`src/rtl/csr_pkg.sv`:
```
// Shared CSR-side definitions: interrupt cause base value and the
// interrupt sequencing state encoding.
package csr_pkg;

   localparam logic [31:0] IRQ_MCAUSE_BASE = 32'h8000_0010;

   typedef enum logic [1:0] {
      IDLE    = 2'd0,
      TRAP    = 2'd1,
      SERVICE = 2'd2
   } irq_state_t;

endpackage

```
`src/rtl/irq_priority_enc.sv`:
```
// Combinational lowest-index-first priority encoder for the interrupt
// candidate vector.
module irq_priority_enc #(
   parameter int IRQ_NUM = 16,
   parameter int IDW     = (IRQ_NUM > 1) ? $clog2(IRQ_NUM) : 1
) (
   input  logic [IRQ_NUM-1:0] vec_i,
   output logic               valid_o,
   output logic [IDW-1:0]     idx_o
);

   always_comb begin
      valid_o = 1'b0;
      idx_o   = '0;
      // Scan downward so the last assignment is the lowest set bit.
      for (int k = IRQ_NUM - 1; k >= 0; k--) begin
         if (vec_i[k]) begin
            valid_o = 1'b1;
            idx_o   = IDW'(k);
         end
      end
   end

endmodule

```
`src/rtl/irq_controller.sv`:
```
// Interrupt controller: masks, prioritises and sequences trap entry/return.
// Define IRQ_EDGE_EN for edge-triggered pending latches; default is level-sensitive.
module irq_controller
   import csr_pkg::*;
#(
   parameter int          IRQ_NUM     = 16,
   parameter logic [31:0] MCAUSE_BASE = IRQ_MCAUSE_BASE
) (
   input  logic               clk_i,
   input  logic               rst_i,
   input  logic [IRQ_NUM-1:0] irq_req_i,
   input  logic [31:0]        mie_i,
   input  logic               exception_i,
   input  logic               mret_i,
   output logic               irq_o,
   output logic [31:0]        irq_cause_o,
   output logic [IRQ_NUM-1:0] irq_ret_o
);

   localparam int IDW = (IRQ_NUM > 1) ? $clog2(IRQ_NUM) : 1;

   irq_state_t         state_q, state_d;
   logic [IDW-1:0]     id_q, id_d;
   logic [31:0]        cause_q, cause_d;
   logic               irq_q, irq_d;
   logic [IRQ_NUM-1:0] ret_q, ret_d;

   logic [IRQ_NUM-1:0] pending;
   logic [IRQ_NUM-1:0] cand;
   logic               enc_valid;
   logic [IDW-1:0]     enc_idx;
   logic               unused_mie;

   assign unused_mie = ^mie_i[31:IRQ_NUM];

`ifdef IRQ_EDGE_EN
   logic [IRQ_NUM-1:0] pending_q, pending_d;
   logic [IRQ_NUM-1:0] prev_q, prev_d;

   // A new rising edge beats the acknowledge clear on the same line.
   always_comb begin
      prev_d    = irq_req_i;
      pending_d = (pending_q & ~ret_q) | (irq_req_i & ~prev_q);
   end

   always_ff @(posedge clk_i) begin
      if (!rst_i) begin
         pending_q <= '0;
         prev_q    <= '0;
      end else begin
         pending_q <= pending_d;
         prev_q    <= prev_d;
      end
   end

   assign pending = pending_q;
`else
   assign pending = irq_req_i;
`endif

   // The source being acknowledged is held off for the acknowledge cycle, giving
   // the device (or the pending clear) one cycle to drop it.
   assign cand = pending & mie_i[IRQ_NUM-1:0] & ~ret_q;

   irq_priority_enc #(
      .IRQ_NUM (IRQ_NUM),
      .IDW     (IDW)
   ) u_enc (
      .vec_i   (cand),
      .valid_o (enc_valid),
      .idx_o   (enc_idx)
   );

   always_comb begin
      state_d = state_q;
      id_d    = id_q;
      cause_d = cause_q;
      irq_d   = 1'b0;
      ret_d   = '0;
      case (state_q)
         IDLE: begin
            if (enc_valid && !exception_i) begin
               state_d = TRAP;
               id_d    = enc_idx;
               irq_d   = 1'b1;
               cause_d = MCAUSE_BASE + 32'(enc_idx);
            end
         end
         TRAP: begin
            state_d = SERVICE;
         end
         SERVICE: begin
            if (mret_i) begin
               state_d = IDLE;
               for (int k = 0; k < IRQ_NUM; k++) begin
                  ret_d[k] = (id_q == IDW'(k));
               end
            end
         end
         default: begin
            state_d = IDLE;
         end
      endcase
   end

   always_ff @(posedge clk_i) begin
      if (!rst_i) begin
         state_q <= IDLE;
         id_q    <= '0;
         cause_q <= '0;
         irq_q   <= 1'b0;
         ret_q   <= '0;
      end else begin
         state_q <= state_d;
         id_q    <= id_d;
         cause_q <= cause_d;
         irq_q   <= irq_d;
         ret_q   <= ret_d;
      end
   end

   assign irq_o       = irq_q;
   assign irq_cause_o = cause_q;
   assign irq_ret_o   = ret_q;

endmodule

```
`config.mk`:
```
export PLATFORM = ihp-sg13g2
export DESIGN_NAME = irq_controller
export DESIGN_NICKNAME = d
export VERILOG_FILES = /design/src/rtl/csr_pkg.sv /design/src/rtl/irq_priority_enc.sv /design/src/rtl/irq_controller.sv
export SDC_FILE = /design/constraint.sdc
export NUM_CORES = 1
export LEC_CHECK = 0
export ABC_AREA = 1
export BUFFER_PORTS_ARGS = -buffer_cell sg13g2_buf_2
export CORE_AREA = 20 20 96 99
export DETAILED_ROUTE_END_ITERATION = 12
export DIE_AREA = 0 0 116 119
export PLACE_DENSITY = 0.79
export SLEW_MARGIN = 40
export SYNTH_ARGS = -nofsm -noshare
export SYNTH_HDL_FRONTEND = slang
export SYNTH_SLANG_ARGS = --single-unit
```
`constraint.sdc`:
```
create_clock -name clk_i -period 1.55 [get_ports clk_i]
set_clock_uncertainty 0.15 [all_clocks]
set_input_delay 0.0775 -clock clk_i [delete_from_list [all_inputs] [get_ports clk_i]]
set_output_delay 0.0775 -clock clk_i [all_outputs]
set_load 0.005 [all_outputs]
```
==> impl.org, run 1 <==
** Die
- In this run the core area contains 20 standard-cell rows.
- Total number of tap cells :: 0
- Height of the chip :: roughly 120 um
- Core Box Area :: 5734 um2
- Die Width :: between 100 and 150 um
- Initial Util :: 0.4152
- Die ar. :: roughly 14000 um2
- For this design the top-level I/O count stands at between 100 and 150.

** CTS
- Sinks on Clock Net :: 24
- Buffers inserted during clock tree synthesis total 5.
- The number of gates resized after CTS was 0.
- H-tree level count :: 2
- CTS max path bufs :: 2
- Clock Root Buffer :: buf_4
- CTS tree :: done
- Clock latency at the later pin of the worst-skew pair :: roughly 190 ps
- Clock slew seen by the registers of the worst setup and hold paths :: 40 ps

** Setup path
- Critical path data required time :: around 1500 ps
- Startpoint types :: input port
- Maximum fanout encountered on the critical timing path :: 6
- Class of the most critical setup path :: input port to flip-flop
- The most critical setup path has its endpoint at irq_ret_o[0].
- STA classifies the critical path endpoint as a flip-flop.
- The endpoint identified for the worst register-to-register timing path is id_q[0].
- CP Data Arrival Time :: about 1300 ps
- Source of the worst register-to-register timing path :: irq_ret_o[15]
- Setup crit start :: rst_i
- Counting cells, the worst reg-to-reg path comes to 18.
- R2r setup slk :: around 270 ps

** Route
- DRC marker count from the first detailed-route iteration :: 33
- Number of DRC violations after detailed routing :: 0
- Antenna violation net count after detailed routing :: 0
- Number of vias per cell after detailed routing :: 4.285
- Dividing the detail-routed wire length by the instance count gives 20.78 um.
- The pre-antenna-repair detailed-routing pass consisted of 4 iterations.
- Routed vias :: roughly 1100
- After detailed routing, the total wire length is 5175 um.

** Synthesis
- Post-synthesis average cell area :: 14.69 um2
- Post-synthesis cell type with the largest combined area :: dfrbpq_1
- Count of cell types in the netlist :: 22
- Mapped Area :: 2380 um2
- Leading cell type by number of instances after synthesis :: buf_1
- The most used flip-flop cell after synthesis is dfrbpq_1.
- Count of mapped cells out of synthesis :: roughly 160
- Yosys attributes the largest share of cell area to dfrbpq_1 (49%), buf_1 (8.5%), nand2_2 (7.8%).
- By count the netlist is led by buf_1 (28), dfrbpq_1 (24), nand2_2 (17), nor2_1 (16), nand2_1 (15).
- Of the synthesized area, sequential elements account for 0.4939.
- Area share of the largest cell type after synthesis :: 0.4939
- Number of register bits inferred by synthesis :: 24
- For this run, the number of Yosys warnings is 1.

** Timing
- Adding up every negative setup slack in the final design gives 0 ps.
- The max-fanout violation count came to 0.
- Actual transition at the worst max-transition pin :: roughly 310 ps
- The routed design could run at a clock period as short as about 1400 ps.
- RSZ-0062 raised after global routing :: false
- Relative slew slack :: 0.8771
- The final-report hold violation count came to 0.
- In the finished design, the share of the clock period the worst path needs comes to 0.8811.
- Setup violations remaining at the end of the flow were counted as 0.
- The number of pins with negative max-slew slack in the final report was 0.
- For this run, the top clock speed supported by timing is 732.2 MHz.

** Global route
- Entering global routing, the biggest net connects 9 pins.
- Number of global-route vias before repair :: between 1000 and 1500
- The first global-routing pass estimated between 7000 and 8000 um of wire.
- Number of antenna violations at the first check in global routing :: 0
- For this run the aggregate overflow at the end of global routing stands at 0.
- Across every metal layer, demand over resource in global routing totals 0.05136.

** Layout
- Final #Nets :: around 300
- The area growth from synthesis to layout is 33.61%.
- Number of antenna cells inserted :: 0
- Non-filler instance count after layout :: ~250
- Utilization after layout :: 0.5547
- In the final layout, the share of cells above drive strength 1 is 0.3414.

** Placed design
- Input and output buffers added on the ports amount to 58.
- Total placed cells including tap cells :: approximately 240
- Routability congestion estimate :: just under 0.6
- After legalization and detailed placement, the total HPWL measured 4612 um.

** Worst hold path
- The path class of the tightest hold or removal check is input port to flip-flop.

** Power and ir drop
- Maximum vdd drop :: between 0.002 and 0.003 V
- In this run the power density over the cells is 392.9 nW/um2.
- Leakage Power :: approximately 170 nW
- Total power draw :: 1.250 mW

** Outcome
- Run status :: finished, final reports clean

** Flow run
- Maxcap violations :: 0
==> cells by family after synthesis <==
| group | Yosys count | share of synthesized area |
|---|---|---|
| buf+inv | 40 | 0.1136 |
| compound gates | 10 | 0.04421 |
| other cells | 2 | 0.006098 |
| simple gates | 86 | 0.3422 |
| flops | 24 | 0.4939 |
==> power breakdown <==
part	switching (mW)	internal [mW]
Sequential	0.0117	0.858
Clock	0.116	0.119
Combinational	0.0808	0.0644
Total	0.209	1.04
==> how the worst min path moves through the flow <==
stage	from	endpoint	cells past startpoint
after floorplan	rst_i	id_q[1]	2
after global placement	rst_i	id_q[1]	3
after detailed placement	rst_i	id_q[1]	3
after CTS	irq_req_i[1]	id_q[0]	5
after global routing	irq_req_i[1]	id_q[0]	5
final	irq_req_i[1]	id_q[0]	5
==> flip-flops by register name, summed over array words and instances, names as in the netlist <==
signal,count
irq_ret_o,16
id_q,3
irq_o,1
state_q,2
irq_cause_o,2
==> worst max-delay path, cell delays in order <==
cell and delay, ps:
dlygate4sd3_1 350, buf_2 90, inv_1 100, nor4_1 270, nand3_1 230, nor3_1 140
==> cell type report <==
cell class | count | area (um2)
Fill cell | 328 | 2553
Clock buffer | 5 | 72.58
Sequential cell | 24 | 1176
Multi-Input combinational cell | 96 | 919.9
Inverter | 12 | 67.13
Timing Repair Buffer | 62 | 582.4
Tie cell | 50 | 362.9
==> per-stage QoR <==
| step | hold WS, ps | instance area, um2 | worst slack (ps) |
|---|---|---|---|
| after detailed placement | 104.9 | 3059 | 264.5 |
| after global routing | 27.06 | 3181 | 11.40 |
| after floorplan | 14.57 | 2729 | 351.9 |
| after global placement | 104.2 | 3059 | 278.2 |
| final | 13.35 | 3181 | 184.3 |
| after CTS | 12.27 | 3181 | 154.1 |
==> repair_timing <==
| action | CTS | global route |
|---|---|---|
| hold buffers | 3 | 0 |
| hold endpoints to repair | 7 | 0 |
| setup buffers | 0 | 0 |
==> layer usage <==
| layer | track usage | routed length [um] | vias to the layer above |
|---|---|---|---|
| Metal1 | - | - | 640 |
| Metal2 | 0.1432 | 3112 | 415 |
| Metal3 | 0.07257 | 1987 | 12 |
| Metal4 | 0 | 75 | 0 |
| Metal5 | 0 | 0 | - |
==> layout by cell type (no fill, tap or decap), drive strengths merged <==
master and instances:
o21ai 4, nand2b 2, a221oi 1, nand3b 14, a21oi 4, buf 64
tielo 26, inv 12, tiehi 24, nor2 18, nor3 10, nor2b 2
dlygate4sd3 3, nand2 32, dfrbpq 24, a21o 1, nor4 1, nand3 7
Note: power is estimated with default switching activity, not from simulation.
==> run 2: changes to the inputs <==
REMOVE_ABC_BUFFERS = 1   (was not set)
==> run 2 against run 1 <==
Net effect:
- cell count unchanged
- critical path depth unchanged
- cell area unchanged
- worst setup slack worse by 63 ps
- largest cell class unchanged
==> impl.org, run 2 (same netlist as run 1, synthesis figures left out) <==
** Power and ir drop
- For this design the static power due to leakage is around 170 nW.
- Maximum vdd drop :: roughly 0.0022 V
- For this design the ratio of total power to cell area is a little under 400 nW/um2.
- The design draws between 1 and 1.5 mW.

** Outcome
- Run status :: finished, final reports clean

** Timing
- Static timing analysis puts the maximum clock frequency at between 600 and 700 MHz.
- The max-fanout violation count is 0.
- Setup repair after global routing left no endpoint under its margin.
- Final period demand of the worst path :: ~1400 ps
- Of the available clock period, the critical path in the final layout requires 0.9217.
- Actual transition at the worst max-transition pin :: around 370 ps
- Relative slew slack :: 0.8529
- Max Transition Viols Final :: 0
- The final-report hold violation count came to 0.
- Number of setup violations in the final report :: 0
- Accumulated negative setup slack :: 0 ps

** Die
- Core Box Area :: roughly 5700 um2
- 101 I/O pins were placed.
- For this configuration, the core starts out at a cell density of 0.4152.
- Total number of tap cells :: 0
- Measured along the y axis, the die boundary spans 119 um.
- Row Count :: 20
- Die Width :: 116 um
- The die covers between 10000 and 15000 um2.

** Setup path
- Setup crit start :: rst_i
- Critical path capture point :: irq_ret_o[5]
- The startpoint identified for the worst register-to-register timing path is irq_ret_o[15].
- Cell depth of the worst flop-to-flop path :: 18
- CP Data Arrival Time :: 1330 ps
- For the worst setup path, the data required time is 1450 ps.
- Endpoint of the worst register-to-register path :: id_q[0]
- Largest stage delay on the critical path :: about 350 ps
- Cell breakdown of the critical path :: dlygate4sd3_1 -> buf_2 -> inv_1 -> nor4_1 -> nand3_1 -> nor3_1
- The setup path with the least slack is of type input port to flip-flop.
- The worst setup path is launched from an input port.
- Crit path max-delay cell type :: dlygate4sd3_1
- Along the worst path, the maximum fanout reaches 6.
- Critical path capture point type :: flip-flop
- The worst register-to-register path has a setup slack of about 260 ps.

** Route
- The first routing iteration left 36 violations.
- Routed len/inst :: roughly 20 um
- Before antenna repair, the detailed router went through 4 iterations.
- Dividing the detail-routed via count by the number of cells gives ~4.2.
- For this block, wires on Metal2 add up to roughly 3000 um.
- Antenna violation net count after detailed routing :: 0
- Metal3 routed wirelength :: a little over 2000 um
- For this block, the via count after detailed routing is 1058.
- Length of routed Metal4 wiring :: around 21 um
- Routed wire length :: ~5000 um
- In the routed design, unresolved DRC markers number 0.

** CTS
- Clock latency at the later pin of the worst-skew pair :: between 150 and 200 ps
- In this run the deepest clock path goes through 2 buffers.
- In this run the post-CTS setup repair buffer count came out at 0.
- After clock tree synthesis, the clock-pin slew on the worst setup and hold paths is ~40 ps.
- In this run, post-CTS repair resized a total of 0 instances.
- Cts bufs inserted :: 5
- The H-tree was split into 2 levels.
- TritonCTS built the clock tree.
- Sinks on Clock Net :: 24
- The tree is rooted in a buf_4.

** Global route
- Entering global routing, the biggest net connects 9 pins.
- For this run, global-route usage on Metal4 was measured as 0.
- In the global route stage, Metal3 resource usage came out at 0.07614.
- For this run, global-route usage on Metal2 was measured as 0.1407.
- Residual overflow from global routing :: 0
- GRT Max-Usage Layer :: Metal2
- The via count of the first global-routing pass was between 1000 and 1500.
- First-pass GRT wire length :: about 7500 um
- Global Route Usage Sum :: 0.05188
- The number of antenna violations at the first check in global routing came to 0.

** Worst hold path
- The worst hold path belongs to the class input port to flip-flop.

** Layout
- Most common library cell in the layout ignoring fill and taps :: buf_2
- Synthesis-to-layout area growth :: 33.61%
- Most frequent cells in the layout :: buf_2 (58), tielo (26), dfrbpq_1 (24), tiehi (24), nand2_2 (17)
- Flip-flop count of the largest register, all copies and words added :: 16
- Of the cells placed in the final design, the portion with a size suffix greater than 1 is 0.3414.
- 0 antenna diodes ended up in the layout.
- Final #Nets :: just over 300

** Flow run
- The tool flagged a number of max-cap violations equal to 0.

** Placed design
- HPWL Detailed :: ~4500 um
- The count of buffers added on input and output ports is slightly below 60.
- At the end of routability-driven placement, the weighted congestion stood at 0.5611.
## run 2: cell counts in the layout (fill, tap and decap cells not counted)
Identical to the previous run, type by type.
## run 2: per-stage QoR
stage / area [um2] / std cells / hold slack [ps] / setup WS, ps / util
global placement: 3059 / 241 / 105.4 / 282.1 / 0.5335
finish: 3181 / 249 / 15.53 / 121.4 / 0.5547
CTS: 3181 / 249 / 12.46 / 131.2 / 0.5547
global route: 3181 / 249 / 28.75 / 47.97 / 0.5547
floorplan: 2526 / 182 / 14.57 / 351.9 / -
detailed placement: 3059 / 241 / 108.0 / 273.9 / 0.5335
## run 2: critical path: cells and delay by family
kind,cells,cell delay [ps]
buffers and inverters,3,550
and+or+nand+nor,3,710
## run 2: worst min-delay path by stage
stage / startpoint / endpoint / slack (ps) / depth (start not counted)
global placement: rst_i / id_q[1] / 110 / 3
floorplan: rst_i / id_q[1] / 10 / 2
global route: irq_req_i[1] / id_q[0] / 30 / 5
CTS: irq_req_i[1] / id_q[0] / 10 / 5
finish: irq_req_i[1] / id_q[0] / 20 / 5
detailed placement: rst_i / id_q[1] / 110 / 3
## run 2: report_power, final
part / internal (mW) / switching (mW)
Combinational: 0.0645 / 0.0814
Sequential: 0.858 / 0.0107
Clock: 0.119 / 0.121
Total: 1.04 / 0.213
## run 2: layout make-up
cell class / instances / area [um2]
fillers: 343 / 2553
flip-flops and latches: 24 / 1176
multi-input cells: 96 / 919.9
repair buffers: 62 / 582.4
tie cells: 50 / 362.9
clock buffers: 5 / 72.58
inverters: 12 / 67.13
## run 2: metal layers
metal | share of wire | vias up
Metal1 | - | 641
Metal2 | 0.59 | 413
Metal3 | 0.40 | 4
Metal4 | 0.0041 | 0
Metal5 | 0 | -
## run 2: what timing repair did
| action | in CTS | in global routing |
|---|---|---|
| hold buffers | 3 | 0 |
| endpoints found under the hold margin | 7 | 0 |
| setup endpoints to repair | 0 | 0 |
==> run 3: changes to the inputs <==
GPL_TIMING_DRIVEN = 0   (was not set)
==> run 3 against run 2 <==
Net effect:
- sequential power is essentially flat
- first-iteration DRC count up 2.8%
- non-clock buffer count grew 1
- register-to-register slack barely moved
- largest cell class unchanged
- highest routed layer unchanged
==> impl.org, run 3 (same netlist as run 1, synthesis figures left out) <==
** CTS
- Number of buffers added to fix hold violations after cts :: 3
- In this run, CTS created clock tree buffers numbering 5.
- Sinks on Clock Net :: 24
- Clock slew seen by the registers of the worst setup and hold paths :: approximately 40 ps
- Clock Root Buffer :: buf_4
- No sink is reached through more buffers than the 2 on the longest clock path.
- TritonCTS built the clock tree.
- CTS built an H-tree with a depth of 2.
- Clock latency at the later pin of the worst-skew pair :: between 150 and 200 ps
- Once the clock tree was built, the resizer swapped 0 gates to a different size.
- Number of post-CTS setup repair buffers :: 0

** Route
- Routed len/inst :: 20.36 um
- Before antenna repair, the detailed router went through 4 iterations.
- DRC marker count from the first detailed-route iteration :: 37
- Using the TritonRoute via totals, the vias-per-cell ratio works out to roughly 4.3.
- Routed vias :: between 1000 and 1500
- Metal3 routed wirelength :: between 2000 and 2500 um
- Routed wire length :: 5090 um
- Length of routed Metal4 wiring :: ~47 um
- Once detail routing completed, the nets flagged for antenna violations numbered 0.
- After detailed routing, the number of remaining DRC violations is 0.
- Metal2 Wirelength :: approximately 3000 um

** Worst hold path
- Hold Crit Start :: irq_req_i[1]
- The path class of the tightest hold or removal check is input port to flip-flop.

** Setup path
- The signal on the critical path passes through dlygate4sd3_1 -> buf_2 -> inv_1 -> nor4_1 -> nand3_1 -> nor3_1.
- For this design, the slowest cell found on the critical path is dlygate4sd3_1.
- Class of the most critical setup path :: input port to flip-flop
- Source of the worst register-to-register timing path :: state_q[1]
- Data on the critical path arrives at its endpoint at ~1300 ps.
- For this run, the slowest stage of the critical path takes between 300 and 400 ps.
- The worst setup path is launched from an input port.
- Setup crit start :: rst_i
- At the worst endpoint, the required time is between 1000 and 1500 ps.
- Along the worst path, the maximum fanout reaches 6.
- STA classifies the critical path endpoint as a flip-flop.

** Global route
- Number of antenna violations at the first check in global routing :: 0
- Largest net degree at the start of global routing :: 9
- Residual overflow from global routing :: 0
- Across every metal layer, demand over resource in global routing totals 0.05025.
- The first global-routing pass estimated ~7300 um of wire.
- The via count of the first global-routing pass was approximately 1100.

** Layout
- 0 antenna diodes ended up in the layout.
- Final cell area excluding filler cells :: roughly 3200 um2
- Of the cells placed in the final design, the portion with a size suffix greater than 1 is 0.3400.
- Flip-flop count of the largest register, all copies and words added :: 16
- Most common library cell in the layout ignoring fill and taps :: buf_2
- After the last flow step, the layout net total stands at a little over 300.
- The top cell types in the final layout, fill and taps aside, are buf_2 (58), tielo (26), dfrbpq_1 (24), tiehi (24), nand2_2 (17).
- Relative to the synthesized area, the layout overhead comes to 33.92%.

** Timing
- Of the available clock period, the critical path in the final layout requires 0.9377.
- Setup violations remaining at the end of the flow were counted as 0.
- The max-fanout violation count came to 0.
- Final period demand of the worst path :: about 1500 ps
- Actual transition at the worst max-transition pin :: around 370 ps
- Max Transition Viols Final :: 0
- Setup slack closes at around 97 ps.
- For this run, the top clock speed supported by timing is between 600 and 700 MHz.
- RSZ-0062 raised after global routing :: false
- In the final timing run, aggregate negative setup slack is 0 ps.
- Relative slew slack :: 0.8532
- Worst Hold Margin :: approximately 24 ps
- The final-report hold violation count is 0.

** Die
- Measured along the y axis, the die boundary spans around 120 um.
- Io pins :: about 100
- Measured along the x axis, the die boundary spans 116 um.
- Initial Util :: 0.4152
- Tap insertion was completed with 0 tapcells.
- Die ar. :: between 10000 and 15000 um2
- Row Count :: 20
- The floorplan step defined a core boundary enclosing around 5700 um2.

** Power and ir drop
- Maximum vdd drop :: around 0.0027 V
- Power spread over the standard cell area amounts to approximately 390 nW/um2.
- Leakage Power :: 168.9 nW

** Outcome
- Run status :: finished, final reports clean

** Flow run
- The tool flagged a number of max-cap violations equal to 0.

** Placed design
- HPWL Detailed :: between 4000 and 5000 um
- At the placement stage, the worst setup path has a slack of between 200 and 300 ps.
- Post-detailed-placement cell area :: roughly 3000 um2
- Count of input and output buffers :: 58
- Routability-driven placement finished with a final weighted congestion of around 0.56.
## run 3: cell types whose count changed in the layout (fill, tap and decap cells not counted), sizes merged
cell / before / now
buf: 64 / 65
## run 3: cell type report
cell class / instances / area (um2)
Fill cell: 352 / 2546
Sequential cell: 24 / 1176
Multi-Input combinational cell: 96 / 919.9
Timing Repair Buffer: 63 / 589.7
Tie cell: 50 / 362.9
Clock buffer: 5 / 72.58
Inverter: 12 / 67.13
## run 3: report_power, final
group	internal (mW)	total [mW]	switching, mW
Clock	0.119	0.236	0.117
Sequential	0.858	0.867	0.00906
Combinational	0.0652	0.149	0.0838
Total	1.04	1.25	0.210
## run 3: critical path, delay by kind of cell
family | cells | cell delay [ps]
and+or+nand+nor | 3 | 730
buffers and inverters | 3 | 530
## run 3: metrics by stage
step	power [mW]	cells	utilization
2_1_floorplan	0.9562	182	-
3_3_place_gp	1.013	240	0.5323
3_5_place_dp	1.018	242	0.5348
4_1_cts	1.258	250	0.5560
5_1_grt	1.302	250	0.5560
6_report	1.252	250	0.5560
## run 3: final timing paths
path	endpoint	slack, ps	cells past startpoint
worst min register to register	irq_cause_o[4]	180	1
worst max-delay path	irq_ret_o[0]	100	6
worst max register to register	irq_ret_o[0]	260	4
worst min-delay path	id_q[0]	20	5
## run 3: layer usage
layer | track usage | vias to the layer above | part of all wire
Metal1 | - | 643 | -
Metal2 | 0.1364 | 417 | 0.59
Metal3 | 0.07359 | 12 | 0.40
Metal4 | 0 | 0 | 0.0092
Metal5 | 0 | - | 0
